===== src/rtl/fetch_queue_if.sv =====
// Fetch-stage bus bundle: instruction-memory read port, branch redirect/halt controls
// and the decode-side valid/ready instruction stream.
interface fetch_queue_if #(
    parameter int DEPTH = 4,
    parameter int AW    = 8,
    parameter int IW    = 8
) ();
    localparam int LW = $clog2(DEPTH) + 1;

    logic          imem_re;
    logic [AW-1:0] imem_addr;
    logic [IW-1:0] imem_rdata;
    logic          redirect;
    logic [AW-1:0] redirect_pc;
    logic          halt;
    logic          ins_valid;
    logic          ins_ready;
    logic [IW-1:0] ins_data;
    logic [AW-1:0] ins_pc;
    logic [LW-1:0] level;

    modport master (
        output imem_re, imem_addr, ins_valid, ins_data, ins_pc, level,
        input  imem_rdata, redirect, redirect_pc, halt, ins_ready
    );

    modport slave (
        input  imem_re, imem_addr, ins_valid, ins_data, ins_pc, level,
        output imem_rdata, redirect, redirect_pc, halt, ins_ready
    );
endinterface


===== src/rtl/fetch_queue.sv =====
// Instruction fetch stage: owns the fetch PC, issues synchronous memory reads and buffers
// returned instructions in a credit-controlled prefetch FIFO; redirect flushes everything.
module fetch_queue #(
    parameter int DEPTH = 4,
    parameter int AW    = 8,
    parameter int IW    = 8
) (
    input  logic           clk,
    input  logic           rst_n,
    fetch_queue_if.master  bus
);
    localparam int PW = $clog2(DEPTH);
    localparam int LW = PW + 1;
    localparam logic [LW:0] DEPTH_C = (LW+1)'(DEPTH);

    typedef enum logic [1:0] {
        ST_IDLE = 2'd0,
        ST_RUN  = 2'd1,
        ST_HALT = 2'd2
    } state_t;

    state_t         state_r;
    logic [AW-1:0]  fetch_pc_r;
    logic           inflight_r;
    logic [AW-1:0]  inflight_pc_r;
    logic [LW-1:0]  level_r;
    logic [PW-1:0]  rd_ptr_r;
    logic [PW-1:0]  wr_ptr_r;
    logic [IW-1:0]  data_mem_r [DEPTH];
    logic [AW-1:0]  pc_mem_r   [DEPTH];

    logic           credit_s;
    logic           issue_s;
    logic           push_s;
    logic           pop_s;

    // Credit counts the in-flight read but never this cycle's pop, so a push cannot overflow.
    assign credit_s = ({1'b0, level_r} + {{LW{1'b0}}, inflight_r}) < DEPTH_C;
    assign issue_s  = (state_r == ST_RUN) && !bus.redirect && credit_s;
    assign push_s   = inflight_r && !bus.redirect;
    assign pop_s    = (level_r != {LW{1'b0}}) && bus.ins_ready && !bus.redirect;

    assign bus.imem_re   = issue_s;
    assign bus.imem_addr = fetch_pc_r;
    assign bus.ins_valid = (level_r != {LW{1'b0}});
    assign bus.ins_data  = data_mem_r[rd_ptr_r];
    assign bus.ins_pc    = pc_mem_r[rd_ptr_r];
    assign bus.level     = level_r;

    // Fetch FSM, PC sequencing and in-flight tracking; redirect overrides issue and halt.
    always_ff @(posedge clk or negedge rst_n) begin
        if (!rst_n) begin
            state_r       <= ST_IDLE;
            fetch_pc_r    <= {AW{1'b0}};
            inflight_r    <= 1'b0;
            inflight_pc_r <= {AW{1'b0}};
        end else begin
            inflight_r    <= issue_s;
            inflight_pc_r <= fetch_pc_r;
            if (bus.redirect) begin
                fetch_pc_r <= bus.redirect_pc;
            end else if (issue_s) begin
                fetch_pc_r <= fetch_pc_r + AW'(1'b1);
            end else begin
                fetch_pc_r <= fetch_pc_r;
            end
            case (state_r)
                ST_IDLE: state_r <= ST_RUN;
                ST_RUN:  state_r <= (bus.halt && !bus.redirect) ? ST_HALT : ST_RUN;
                ST_HALT: state_r <= bus.halt ? ST_HALT : ST_RUN;
                default: state_r <= ST_IDLE;
            endcase
        end
    end

    // Prefetch FIFO storage, pointers and occupancy; a redirect empties it and drops the response.
    always_ff @(posedge clk or negedge rst_n) begin
        if (!rst_n) begin
            level_r  <= {LW{1'b0}};
            rd_ptr_r <= {PW{1'b0}};
            wr_ptr_r <= {PW{1'b0}};
            for (int i = 0; i < DEPTH; i++) begin
                data_mem_r[i] <= {IW{1'b0}};
                pc_mem_r[i]   <= {AW{1'b0}};
            end
        end else if (bus.redirect) begin
            level_r  <= {LW{1'b0}};
            rd_ptr_r <= {PW{1'b0}};
            wr_ptr_r <= {PW{1'b0}};
        end else begin
            if (push_s) begin
                data_mem_r[wr_ptr_r] <= bus.imem_rdata;
                pc_mem_r[wr_ptr_r]   <= inflight_pc_r;
                wr_ptr_r             <= wr_ptr_r + PW'(1'b1);
            end else begin
                wr_ptr_r <= wr_ptr_r;
            end
            if (pop_s) begin
                rd_ptr_r <= rd_ptr_r + PW'(1'b1);
            end else begin
                rd_ptr_r <= rd_ptr_r;
            end
            case ({push_s, pop_s})
                2'b10:   level_r <= level_r + LW'(1'b1);
                2'b01:   level_r <= level_r - LW'(1'b1);
                default: level_r <= level_r;
            endcase
        end
    end
endmodule


===== src/flat_wrapper.sv =====
// flat-port wrapper written by rule: the top's interface ports become plain ports
module fetch_queue_flat 
#(
    parameter int DEPTH = 4,
    parameter int AW    = 8,
    parameter int IW    = 8
)
  (clk, rst_n, bus_imem_re, bus_imem_addr, bus_ins_valid, bus_ins_data, bus_ins_pc, bus_level, bus_imem_rdata, bus_redirect, bus_redirect_pc, bus_halt, bus_ins_ready);
  fetch_queue_if #(.DEPTH(DEPTH), .AW(AW), .IW(IW)) bus_i ();
  input  logic clk;
  input  logic rst_n;
  output wire logic [$bits(bus_i.imem_re)-1:0] bus_imem_re;
  output wire logic [$bits(bus_i.imem_addr)-1:0] bus_imem_addr;
  output wire logic [$bits(bus_i.ins_valid)-1:0] bus_ins_valid;
  output wire logic [$bits(bus_i.ins_data)-1:0] bus_ins_data;
  output wire logic [$bits(bus_i.ins_pc)-1:0] bus_ins_pc;
  output wire logic [$bits(bus_i.level)-1:0] bus_level;
  input wire logic [$bits(bus_i.imem_rdata)-1:0] bus_imem_rdata;
  input wire logic [$bits(bus_i.redirect)-1:0] bus_redirect;
  input wire logic [$bits(bus_i.redirect_pc)-1:0] bus_redirect_pc;
  input wire logic [$bits(bus_i.halt)-1:0] bus_halt;
  input wire logic [$bits(bus_i.ins_ready)-1:0] bus_ins_ready;
  assign bus_imem_re = bus_i.imem_re;
  assign bus_imem_addr = bus_i.imem_addr;
  assign bus_ins_valid = bus_i.ins_valid;
  assign bus_ins_data = bus_i.ins_data;
  assign bus_ins_pc = bus_i.ins_pc;
  assign bus_level = bus_i.level;
  assign bus_i.imem_rdata = bus_imem_rdata;
  assign bus_i.redirect = bus_redirect;
  assign bus_i.redirect_pc = bus_redirect_pc;
  assign bus_i.halt = bus_halt;
  assign bus_i.ins_ready = bus_ins_ready;
  fetch_queue #(.DEPTH(DEPTH), .AW(AW), .IW(IW)) u_core (.clk(clk), .rst_n(rst_n), .bus(bus_i));
endmodule

===== config.mk =====
export PLATFORM = ihp-sg13g2
export DESIGN_NAME = fetch_queue_flat
export DESIGN_NICKNAME = d
export VERILOG_FILES = /design/src/rtl/fetch_queue_if.sv /design/src/rtl/fetch_queue.sv /design/src/flat_wrapper.sv
export SDC_FILE = /design/constraint.sdc
export NUM_CORES = 1
export LEC_CHECK = 0
export ABC_AREA = 0
export ABC_CLOCK_PERIOD_IN_PS = 2100
export BUFFER_PORTS_ARGS = -buffer_cell sg13g2_buf_4
export CORE_MARGIN = 24
export CORE_UTILIZATION = 25
export DETAILED_ROUTE_END_ITERATION = 7
export RECOVER_POWER = 25
export SYNTH_ARGS = -nofsm -noshare
export SYNTH_HDL_FRONTEND = slang
export SYNTH_SLANG_ARGS = --single-unit
export TNS_END_PERCENT = 50

===== constraint.sdc =====
create_clock -name clk -period 2.1 [get_ports clk]
set_input_delay 0.63 -clock clk [delete_from_list [all_inputs] [get_ports clk]]
set_output_delay 0.63 -clock clk [all_outputs]
set_load 0.01 [all_outputs]

* Word level (Yosys, flattened, before mapping)
Cells that the tools add are included.
** Storage, ports and cells
- Flip-flop bits (word level) :: 90
- Input port bits :: 21
- Output and inout port bits :: 29
** Cells by class
- Equal/unequal tests :: 4
- $lt $le $gt $ge :: 4
- Mux-type cells :: 21
- Add/subtract/negate cells :: 6
- Reduce and logical (&&, ||, !) cells :: 15
- Bitwise operators :: 3
** Operators by type and width (number)
- bitwise mux 32 bit :: 2
- two-way mux 8 bit :: 7
- binary-select mux 8 bit (select 2 bit) :: 2
- demux 8 bit (select 2 bit) :: 1
- two-way mux 2 bit :: 6
- adder 8 x 1 -> 8 bit (second input constant) :: 1
- logical AND 1 bit :: 7
- greater-or-equal comparator 3 bit (second input constant) :: 2
- NOT 2 -> 3 bit :: 2
- case mux 2 bit (3 select lines) :: 1
- case mux 3 bit (2 select lines) :: 1
- nonzero test 2 bit :: 3
- nonzero test 3 bit :: 2
- adder 2 x 1 -> 2 bit (second input constant) :: 2
- adder 3 x 1 -> 4 bit :: 1
- equality test 2 x 1 -> 1 bit (second input constant) :: 2
- equality test 2 bit (second input constant) :: 2
- < comparator 4 x 3 -> 1 bit (second input constant) :: 1
- adder 3 x 1 -> 3 bit (second input constant) :: 1
- < comparator 3 x 1 -> 1 bit (second input constant) :: 1
- two-way mux 3 bit :: 1
- subtractor 3 x 1 -> 3 bit (second input constant) :: 1
- logical NOT 2 bit :: 1
- AND reduction 2 bit :: 1
- other kinds (2) :: 2

* Logic depth before layout (Yosys ltp)
Gate-level depths: netlist (run 1).
- Depth after elaboration :: 6
- Gate-level depth with buffers :: 8
- Mapped depth without buffers :: 6

* Worst setup path before layout (run 1)
No wires, ideal clock.
- Kind :: input-to-output
- Start point :: input bus_redirect
- End point :: output bus_imem_re
- Data required time :: 1.470 ns
- Setup slack :: 0.361 ns
- Stages :: 5
- Arrival :: 1.109 ns
- Path through :: nand2b_2 > or4_1 > buf_4 > inv_2 > buf_8
** On the way
- Word-level cells in the longest chain between the ends :: 3
** Ends and longest elaborated chain
- start: declaration :: line flat_wrapper.sv:19 : input wire logic [$bits(bus_i.redirect)-1:0] bus_redirect;
- logical NOT 1 bit :: line fetch_queue.sv:39 : assign issue_s = (state_r == ST_RUN) && !bus.redirect && credit_s;
- logical AND 1 bit (2 in a row) :: line fetch_queue.sv:39
- end: declaration :: line flat_wrapper.sv:12 : output wire logic [$bits(bus_i.imem_re)-1:0] bus_imem_re;
Every way passes these cells.

* Worst setup path in the final report (run 1)
Same ends and word-level chain as after synthesis.

==> flow_results.xml, run 1 <==
<?xml version="1.0" encoding="UTF-8"?>
<metrics>
  <group name="clock_tree">
    <metric name="cts_max_path_buffers" unit="">2</metric>
    <metric name="cts-buffers-inserted" unit="">17</metric>
    <metric name="clkTransAtPathRegs" unit="ps">30</metric>
    <metric name="cts_num_sinks" unit="">90</metric>
    <metric name="postCtsSetupRepairBufs" unit="">0</metric>
    <metric name="post_cts_resize_count" unit="">0</metric>
    <metric name="cts_hold_buf" unit="">0</metric>
    <metric name="cts-root-buf" unit="">buf_8</metric>
    <metric name="h-tree-depth" unit="">4</metric>
    <metric name="cts_tree" unit="">built</metric>
    <metric name="clkLatencyLatePin" unit="ps">300</metric>
  </group>
  <group name="drt">
    <metric name="post_drt_via_cell_ratio" unit="">6.49</metric>
    <metric name="initialDrtViolationCount" unit="">149</metric>
    <metric name="drt-total-wl" unit="um">12500</metric>
    <metric name="drtAntennaViolNets" unit="">0</metric>
    <metric name="wire_per_inst" unit="um">33.5</metric>
    <metric name="remaining_drc_errors" unit="">0</metric>
    <metric name="routedLengthmetal2" unit="um">6550</metric>
    <metric name="drt_first_pass_iters" unit="">4</metric>
    <metric name="metal4RoutedLength" unit="um">32</metric>
    <metric name="metal3_wirelength" unit="um">5920</metric>
    <metric name="dr_total_vias" unit="">2420</metric>
  </group>
  <group name="timing">
    <metric name="setup_total_negative_slack" unit="ps">0</metric>
    <metric name="setup-violations-final" unit="">0</metric>
    <metric name="grt_setup_unrepaired" unit="">false</metric>
    <metric name="achievable-frequency" unit="MHz">520</metric>
    <metric name="report.final.slew_viol_count" unit="">0</metric>
    <metric name="max_slew.worst_pin.slew" unit="ps">246</metric>
    <metric name="endpoints_failing_hold" unit="">0</metric>
    <metric name="timing.slew.headroom" unit="">0.902</metric>
    <metric name="max_fanout_violation_count" unit="">1</metric>
    <metric name="hold_slack" unit="ps">238</metric>
    <metric name="post-route-period-util" unit="">0.916</metric>
    <metric name="final.min_clock_period" unit="ps">1920</metric>
    <metric name="setup_skew" unit="ps">15.7</metric>
  </group>
  <group name="grt">
    <metric name="grt_pass1_vias" unit="">2754</metric>
    <metric name="grt_pass1_wl" unit="um">19600</metric>
    <metric name="pin_count_of_the_biggest_net_entering_global_routing" unit="">17</metric>
    <metric name="grt.total_usage" unit="">0.0366</metric>
    <metric name="grt_overflow_total" unit="">0</metric>
    <metric name="grt_antenna_before_repair" unit="">0</metric>
  </group>
  <group name="cells_and_area">
    <metric name="top_library_cells_by_usage_in_the_layout_fill_and_taps_aside" unit="">90 x dfrbpq_1, 52 x mux2_1, 49 x buf_4, 35 x buf_1</metric>
    <metric name="antenna-diode-count" unit="">0</metric>
    <metric name="num-fill-cells" unit="">1796</metric>
    <metric name="drive_above_1_share" unit="">0.231</metric>
    <metric name="finish.net_count" unit="">390</metric>
    <metric name="most_common_cell_after_layout_fill_and_taps_aside" unit="">dfrbpq_1</metric>
    <metric name="final_core_density" unit="">0.313</metric>
    <metric name="area_delta_synth_final" unit="%">21.2</metric>
  </group>
  <group name="logic_synthesis">
    <metric name="synth-main-ff-cell" unit="">dfrbpq_1</metric>
    <metric name="synthesis.area_per_instance" unit="um^2">26.5</metric>
    <metric name="syn_std_cell_area" unit="um^2">7330</metric>
    <metric name="ys_warn_count" unit="">1</metric>
    <metric name="synth.largest_area_cell" unit="">dfrbpq_1</metric>
    <metric name="ys_seq_elements" unit="">90</metric>
    <metric name="synthesis.instances" unit="">277</metric>
    <metric name="synth_sequential_area_ratio" unit="">0.601</metric>
    <metric name="synth_top_area_share" unit="">0.601</metric>
    <metric name="ys_top_cells_by_area" unit="">dfrbpq_1 60%, mux2_1 13%, mux4_1 8.3%, mux2_2 3.3%, nor2_1 1.3%</metric>
    <metric name="synth.lib_cells_used.distinct" unit="">33</metric>
    <metric name="synth_fp_nets" unit="">298</metric>
  </group>
  <group name="pwr">
    <metric name="p_leak" unit="uW">1.29</metric>
    <metric name="power_density" unit="nW/um^2">664</metric>
    <metric name="vdd_ir_drop_max" unit="mV">6.88</metric>
  </group>
  <group name="worst_setup_path">
    <metric name="worstSetupPathType" unit="">input port to output pin</metric>
    <metric name="r2r-start" unit="">u_core.inflight_r</metric>
    <metric name="critPathLaunchType" unit="">input port</metric>
    <metric name="cp.arrival" unit="ps">1290</metric>
    <metric name="cp-startpoint" unit="">bus_redirect</metric>
    <metric name="timing.critical_path.to_type" unit="">output pin</metric>
    <metric name="path_max_fanout" unit="">6</metric>
    <metric name="wp_data_required" unit="ps">1470</metric>
  </group>
  <group name="die">
    <metric name="initial_util" unit="">0.258</metric>
    <metric name="io_pins" unit="">50</metric>
    <metric name="n_tap_cell" unit="">0</metric>
    <metric name="coreArea" unit="um^2">28400</metric>
    <metric name="design.die.area" unit="um^2">48100</metric>
    <metric name="die_width" unit="um">219</metric>
    <metric name="die_height" unit="um">219</metric>
    <metric name="rows" unit="">44</metric>
  </group>
  <group name="outcome">
    <metric name="failed_checks" unit="">max-fanout violations</metric>
    <metric name="result_of_the_run" unit="">finished with violations</metric>
  </group>
  <group name="flow_run">
    <metric name="maxCapViolations" unit="">0</metric>
  </group>
  <group name="placement">
    <metric name="io_buffers" unit="">49</metric>
    <metric name="place_congestion" unit="">0.500</metric>
    <metric name="total_half_perimeter_wirelength_after_legalization_and_detailed_placement" unit="um">9720</metric>
  </group>
  <group name="hold_path">
    <metric name="min_delay_worst_type" unit="">flop to flop</metric>
    <metric name="holdCritStartpoint" unit="">u_core.bus.imem_addr[6]</metric>
  </group>
</metrics>
## report_power, final
group	total, uW	switching [uW]	internal (uW)
Combinational	1060	365	695
Clock	1660	511	1150
Sequential	3180	201	2980
Total	5900	1080	4820
## worst max-delay path, cell delays in order
cell	delay [ps]
buf_4	70
nand2b_1	120
or4_1	290
inv_2	70
buf_4	100
## cells in the mapped netlist, types with 2 or more instances
cell and instances:
a22oi_1 8, nor2b_1 4, nor2_1 13, mux2_2 12
buf_1 4, nand2b_2 2, nand3_1 3, buf_4 6
inv_1 9, buf_8 3, dfrbpq_1 90, o21ai_1 8
nor3_2 2, mux4_1 16, and2_1 2, a21oi_1 7
and4_1 2, a221oi_1 2, xnor2_1 5, mux2_1 52
and3_1 3, xor2_1 2, nand2_1 8, nand2b_1 5
## layout make-up
cell class | count | area [um^2] | share of cell area
Sequential cell | 90 | 4410 | 0.496
Multi-Input combinational cell | 162 | 2620 | 0.295
Timing Repair Buffer | 88 | 1020 | 0.114
Clock buffer | 17 | 749 | 0.0844
Inverter | 10 | 56.2 | 0.00633
Clock inverter | 6 | 32.7 | 0.00368
## routing by layer
metal   up-vias  share of wire  GRT usage
Metal1     1281              -          -
Metal2     1130           0.52     0.0877
Metal3        9           0.47     0.0614
Metal4        0         0.0026          0
Metal5        -              0          0
## kinds of logic (layout without fill, tap and decap cells)
group,Yosys count,after routing,synth area share
multiplexers,80,80,0.245
flip-flops,90,90,0.601
XOR/XNOR,7,7,0.0139
buffers and inverters,25,121,0.0406
AO/OA/AOI/OAI,25,25,0.0344
AND/OR/NAND/NOR,50,50,0.0653
## stage by stage
stage	cell area (um^2)	setup WS, ps	power, uW	std cells
floorplan	7330	361	3790	277
global placement	8110	218	4260	350
detailed placement	8110	192	4290	350
CTS	8900	189	5960	373
global route	8880	128	6130	373
finish	8880	176	5900	373
## flip-flops by register name, summed over array words and instances (netlist names)
register / flops
u_core.pc_mem_r: 32
u_core.rd_ptr_r: 2
u_core.wr_ptr_r: 2
u_core.data_mem_r: 32
u_core.bus.imem_addr: 8
u_core.state_r: 2
u_core.inflight_r: 1
u_core.inflight_pc_r: 8
u_core.bus.level: 3
## final timing paths
kind                       cells past startpoint  slack (ps)                       to
hold / removal                                 0         240  u_core.inflight_pc_r[6]
setup / recovery                               5         180              bus_imem_re
hold reg to reg                                0         240  u_core.inflight_pc_r[6]
max in group asynchronous                      3         940  u_core.bus.imem_addr[6]
min in group asynchronous                      1         640      u_core.pc_mem_r[22]
setup reg to reg                               4         900     u_core.data_mem_r[5]
Note: power is estimated with default switching activity, not from simulation.
==> run 2, diff against run 1 <==
--- a/config.mk
+++ b/config.mk
@@ -8,9 +8,12 @@
 export ABC_AREA = 0
 export ABC_CLOCK_PERIOD_IN_PS = 2100
 export BUFFER_PORTS_ARGS = -buffer_cell sg13g2_buf_4
+export CELL_PAD_IN_SITES_DETAIL_PLACEMENT = 1
+export CELL_PAD_IN_SITES_GLOBAL_PLACEMENT = 1
 export CORE_MARGIN = 24
 export CORE_UTILIZATION = 25
 export DETAILED_ROUTE_END_ITERATION = 7
+export PLACE_DENSITY_LB_ADDON = 0.1
 export RECOVER_POWER = 25
 export SYNTH_ARGS = -nofsm -noshare
 export SYNTH_HDL_FRONTEND = slang
==> run 2 against run 1 <==
The flow still finishes with violations (max-fanout violations). Combinational power barely moved. Sequential power barely moved. Sequential share of layout area rose by 0.12 points. Global-route usage up 0.37 points. Power about the same. Clock power is essentially flat. Design area shrank 0.25%. Count of clock-buffer cells in the layout is the same. Critical path type unchanged. Largest cell class unchanged. Largest power group unchanged.
==> flow_results.xml, run 2 (synthesis results as in run 1) <==
<?xml version="1.0" encoding="UTF-8"?>
<metrics>
  <group name="outcome">
    <metric name="result_of_the_run" unit="">finished with violations</metric>
    <metric name="failed_checks" unit="">max-fanout violations</metric>
  </group>
  <group name="timing">
    <metric name="setup-violations-final" unit="">0</metric>
    <metric name="achievable-frequency" unit="MHz">525</metric>
    <metric name="final.min_clock_period" unit="ps">1900</metric>
    <metric name="report.final.slew_viol_count" unit="">0</metric>
    <metric name="post-route-period-util" unit="">0.906</metric>
    <metric name="setup_total_negative_slack" unit="ps">0</metric>
    <metric name="max_slew.worst_pin.slew" unit="ps">306</metric>
    <metric name="timing.slew.headroom" unit="">0.878</metric>
    <metric name="endpoints_failing_hold" unit="">0</metric>
    <metric name="fin_ws" unit="ps">196</metric>
    <metric name="max_fanout_violation_count" unit="">1</metric>
    <metric name="setup_skew" unit="ps">3.88</metric>
    <metric name="grt_setup_unrepaired" unit="">false</metric>
  </group>
  <group name="worst_setup_path">
    <metric name="wp_data_required" unit="ps">1470</metric>
    <metric name="critPathLaunchType" unit="">input port</metric>
    <metric name="worstSetupPathType" unit="">input port to output pin</metric>
    <metric name="cp.arrival" unit="ps">1270</metric>
    <metric name="path_max_fanout" unit="">5</metric>
    <metric name="timing.critical_path.to_type" unit="">output pin</metric>
  </group>
  <group name="placement">
    <metric name="io_buffers" unit="">49</metric>
    <metric name="post-place-ws" unit="ps">273</metric>
    <metric name="place_congestion" unit="">0.489</metric>
    <metric name="total_half_perimeter_wirelength_after_legalization_and_detailed_placement" unit="um">10500</metric>
    <metric name="dpl.cell_count" unit="">351</metric>
  </group>
  <group name="clock_tree">
    <metric name="cts_max_path_buffers" unit="">2</metric>
    <metric name="clkLatencyLatePin" unit="ps">290</metric>
    <metric name="post_cts_resize_count" unit="">0</metric>
    <metric name="h-tree-depth" unit="">4</metric>
    <metric name="cts_tree" unit="">built</metric>
    <metric name="postCtsSetupRepairBufs" unit="">0</metric>
    <metric name="cts_hold_buf" unit="">0</metric>
    <metric name="cts-root-buf" unit="">buf_8</metric>
    <metric name="cts_num_sinks" unit="">90</metric>
    <metric name="clkTransAtPathRegs" unit="ps">30</metric>
    <metric name="cts-buffers-inserted" unit="">17</metric>
  </group>
  <group name="die">
    <metric name="rows" unit="">44</metric>
    <metric name="n_tap_cell" unit="">0</metric>
    <metric name="design.die.area" unit="um^2">48100</metric>
    <metric name="io_pins" unit="">50</metric>
    <metric name="initial_util" unit="">0.258</metric>
    <metric name="die_height" unit="um">219</metric>
    <metric name="coreArea" unit="um^2">28400</metric>
    <metric name="die_width" unit="um">219</metric>
  </group>
  <group name="cells_and_area">
    <metric name="final_cells" unit="">374</metric>
    <metric name="antenna-diode-count" unit="">0</metric>
    <metric name="area_delta_synth_final" unit="%">20.9</metric>
    <metric name="num-fill-cells" unit="">1890</metric>
    <metric name="finish.net_count" unit="">391</metric>
    <metric name="multi_input_comb_area" unit="um^2">2620</metric>
    <metric name="top_library_cells_by_usage_in_the_layout_fill_and_taps_aside" unit="">90 x dfrbpq_1, 52 x mux2_1, 47 x buf_4, 37 x buf_1</metric>
    <metric name="reg_top3" unit="">u_core.data_mem_r: 32 flops, u_core.pc_mem_r: 32 flops</metric>
    <metric name="most_common_cell_after_layout_fill_and_taps_aside" unit="">dfrbpq_1</metric>
    <metric name="seqCellArea" unit="um^2">4410</metric>
    <metric name="drive_above_1_share" unit="">0.225</metric>
  </group>
  <group name="drt">
    <metric name="dr_total_vias" unit="">2490</metric>
    <metric name="drt_first_pass_iters" unit="">4</metric>
    <metric name="drtAntennaViolNets" unit="">0</metric>
    <metric name="drt-total-wl" unit="um">13900</metric>
    <metric name="post_drt_via_cell_ratio" unit="">6.66</metric>
    <metric name="wire_per_inst" unit="um">37.2</metric>
    <metric name="remaining_drc_errors" unit="">0</metric>
    <metric name="initialDrtViolationCount" unit="">78</metric>
  </group>
  <group name="grt">
    <metric name="pin_count_of_the_biggest_net_entering_global_routing" unit="">17</metric>
    <metric name="grt_antenna_before_repair" unit="">0</metric>
    <metric name="grt_overflow_total" unit="">0</metric>
    <metric name="grt.total_usage" unit="">0.0404</metric>
    <metric name="grt_pass1_vias" unit="">2926</metric>
    <metric name="grt_pass1_wl" unit="um">21200</metric>
  </group>
  <group name="flow_run">
    <metric name="maxCapViolations" unit="">0</metric>
  </group>
  <group name="pwr">
    <metric name="p_leak" unit="uW">1.26</metric>
    <metric name="vdd_ir_drop_max" unit="mV">5.09</metric>
    <metric name="power_density" unit="nW/um^2">665</metric>
  </group>
  <group name="hold_path">
    <metric name="min_delay_worst_type" unit="">flop to flop</metric>
  </group>
</metrics>
run 2: path summary, 6_finish.rpt:
| check | cells after the start | slack [ps] | to | start |
|---|---|---|---|---|
| hold / removal | 0 | 240 | u_core.inflight_pc_r[6] | u_core.bus.imem_addr[6] |
| setup reg to reg | 4 | 870 | u_core.pc_mem_r[20] | u_core.inflight_r |
| max in group asynchronous | 3 | 860 | u_core.pc_mem_r[9] | rst_n |
| hold reg to reg | 0 | 240 | u_core.inflight_pc_r[6] | u_core.bus.imem_addr[6] |
| min in group asynchronous | 1 | 710 | u_core.inflight_pc_r[4] | rst_n |
| setup / recovery | 5 | 200 | bus_imem_re | bus_redirect |
run 2: area by class of cell:
class,instances,area share
multi-input cells,162,0.296
inverters,10,0.00614
repair buffers,89,0.112
clock buffers,17,0.0846
flip-flops and latches,90,0.498
clock inverters,6,0.00369
run 2: worst max-delay path, cell delays in order:
cell,delay [ps]
buf_1,80
nand2b_1,120
or4_1,210
inv_1,110
buf_4,130
run 2: routing by layer:
| layer | wire, um | share of wire | global-route usage | up-vias |
|---|---|---|---|---|
| Metal2 | 6780 | 0.49 | 0.0876 | 1200 |
| Metal1 | - | - | - | 1288 |
| Metal3 | 7100 | 0.51 | 0.0748 | 2 |
| Metal5 | 0 | 0 | 0 | - |
| Metal4 | 21 | 0.0015 | 0 | 0 |
run 2: metrics by stage:
step	util	cell area (um^2)	hold slack (ps)	power, uW
after floorplan	-	7330	227	3790
after global placement	0.285	8100	224	4280
after detailed placement	0.285	8100	231	4280
after CTS	0.313	8880	239	5980
after global routing	0.312	8860	254	6140
final	0.312	8860	236	5900
run 2: power breakdown:
part	switching, uW	total (uW)	internal (uW)
registers	204	3180	2970
clock network	527	1680	1150
logic	354	1040	687
total	1090	5900	4810
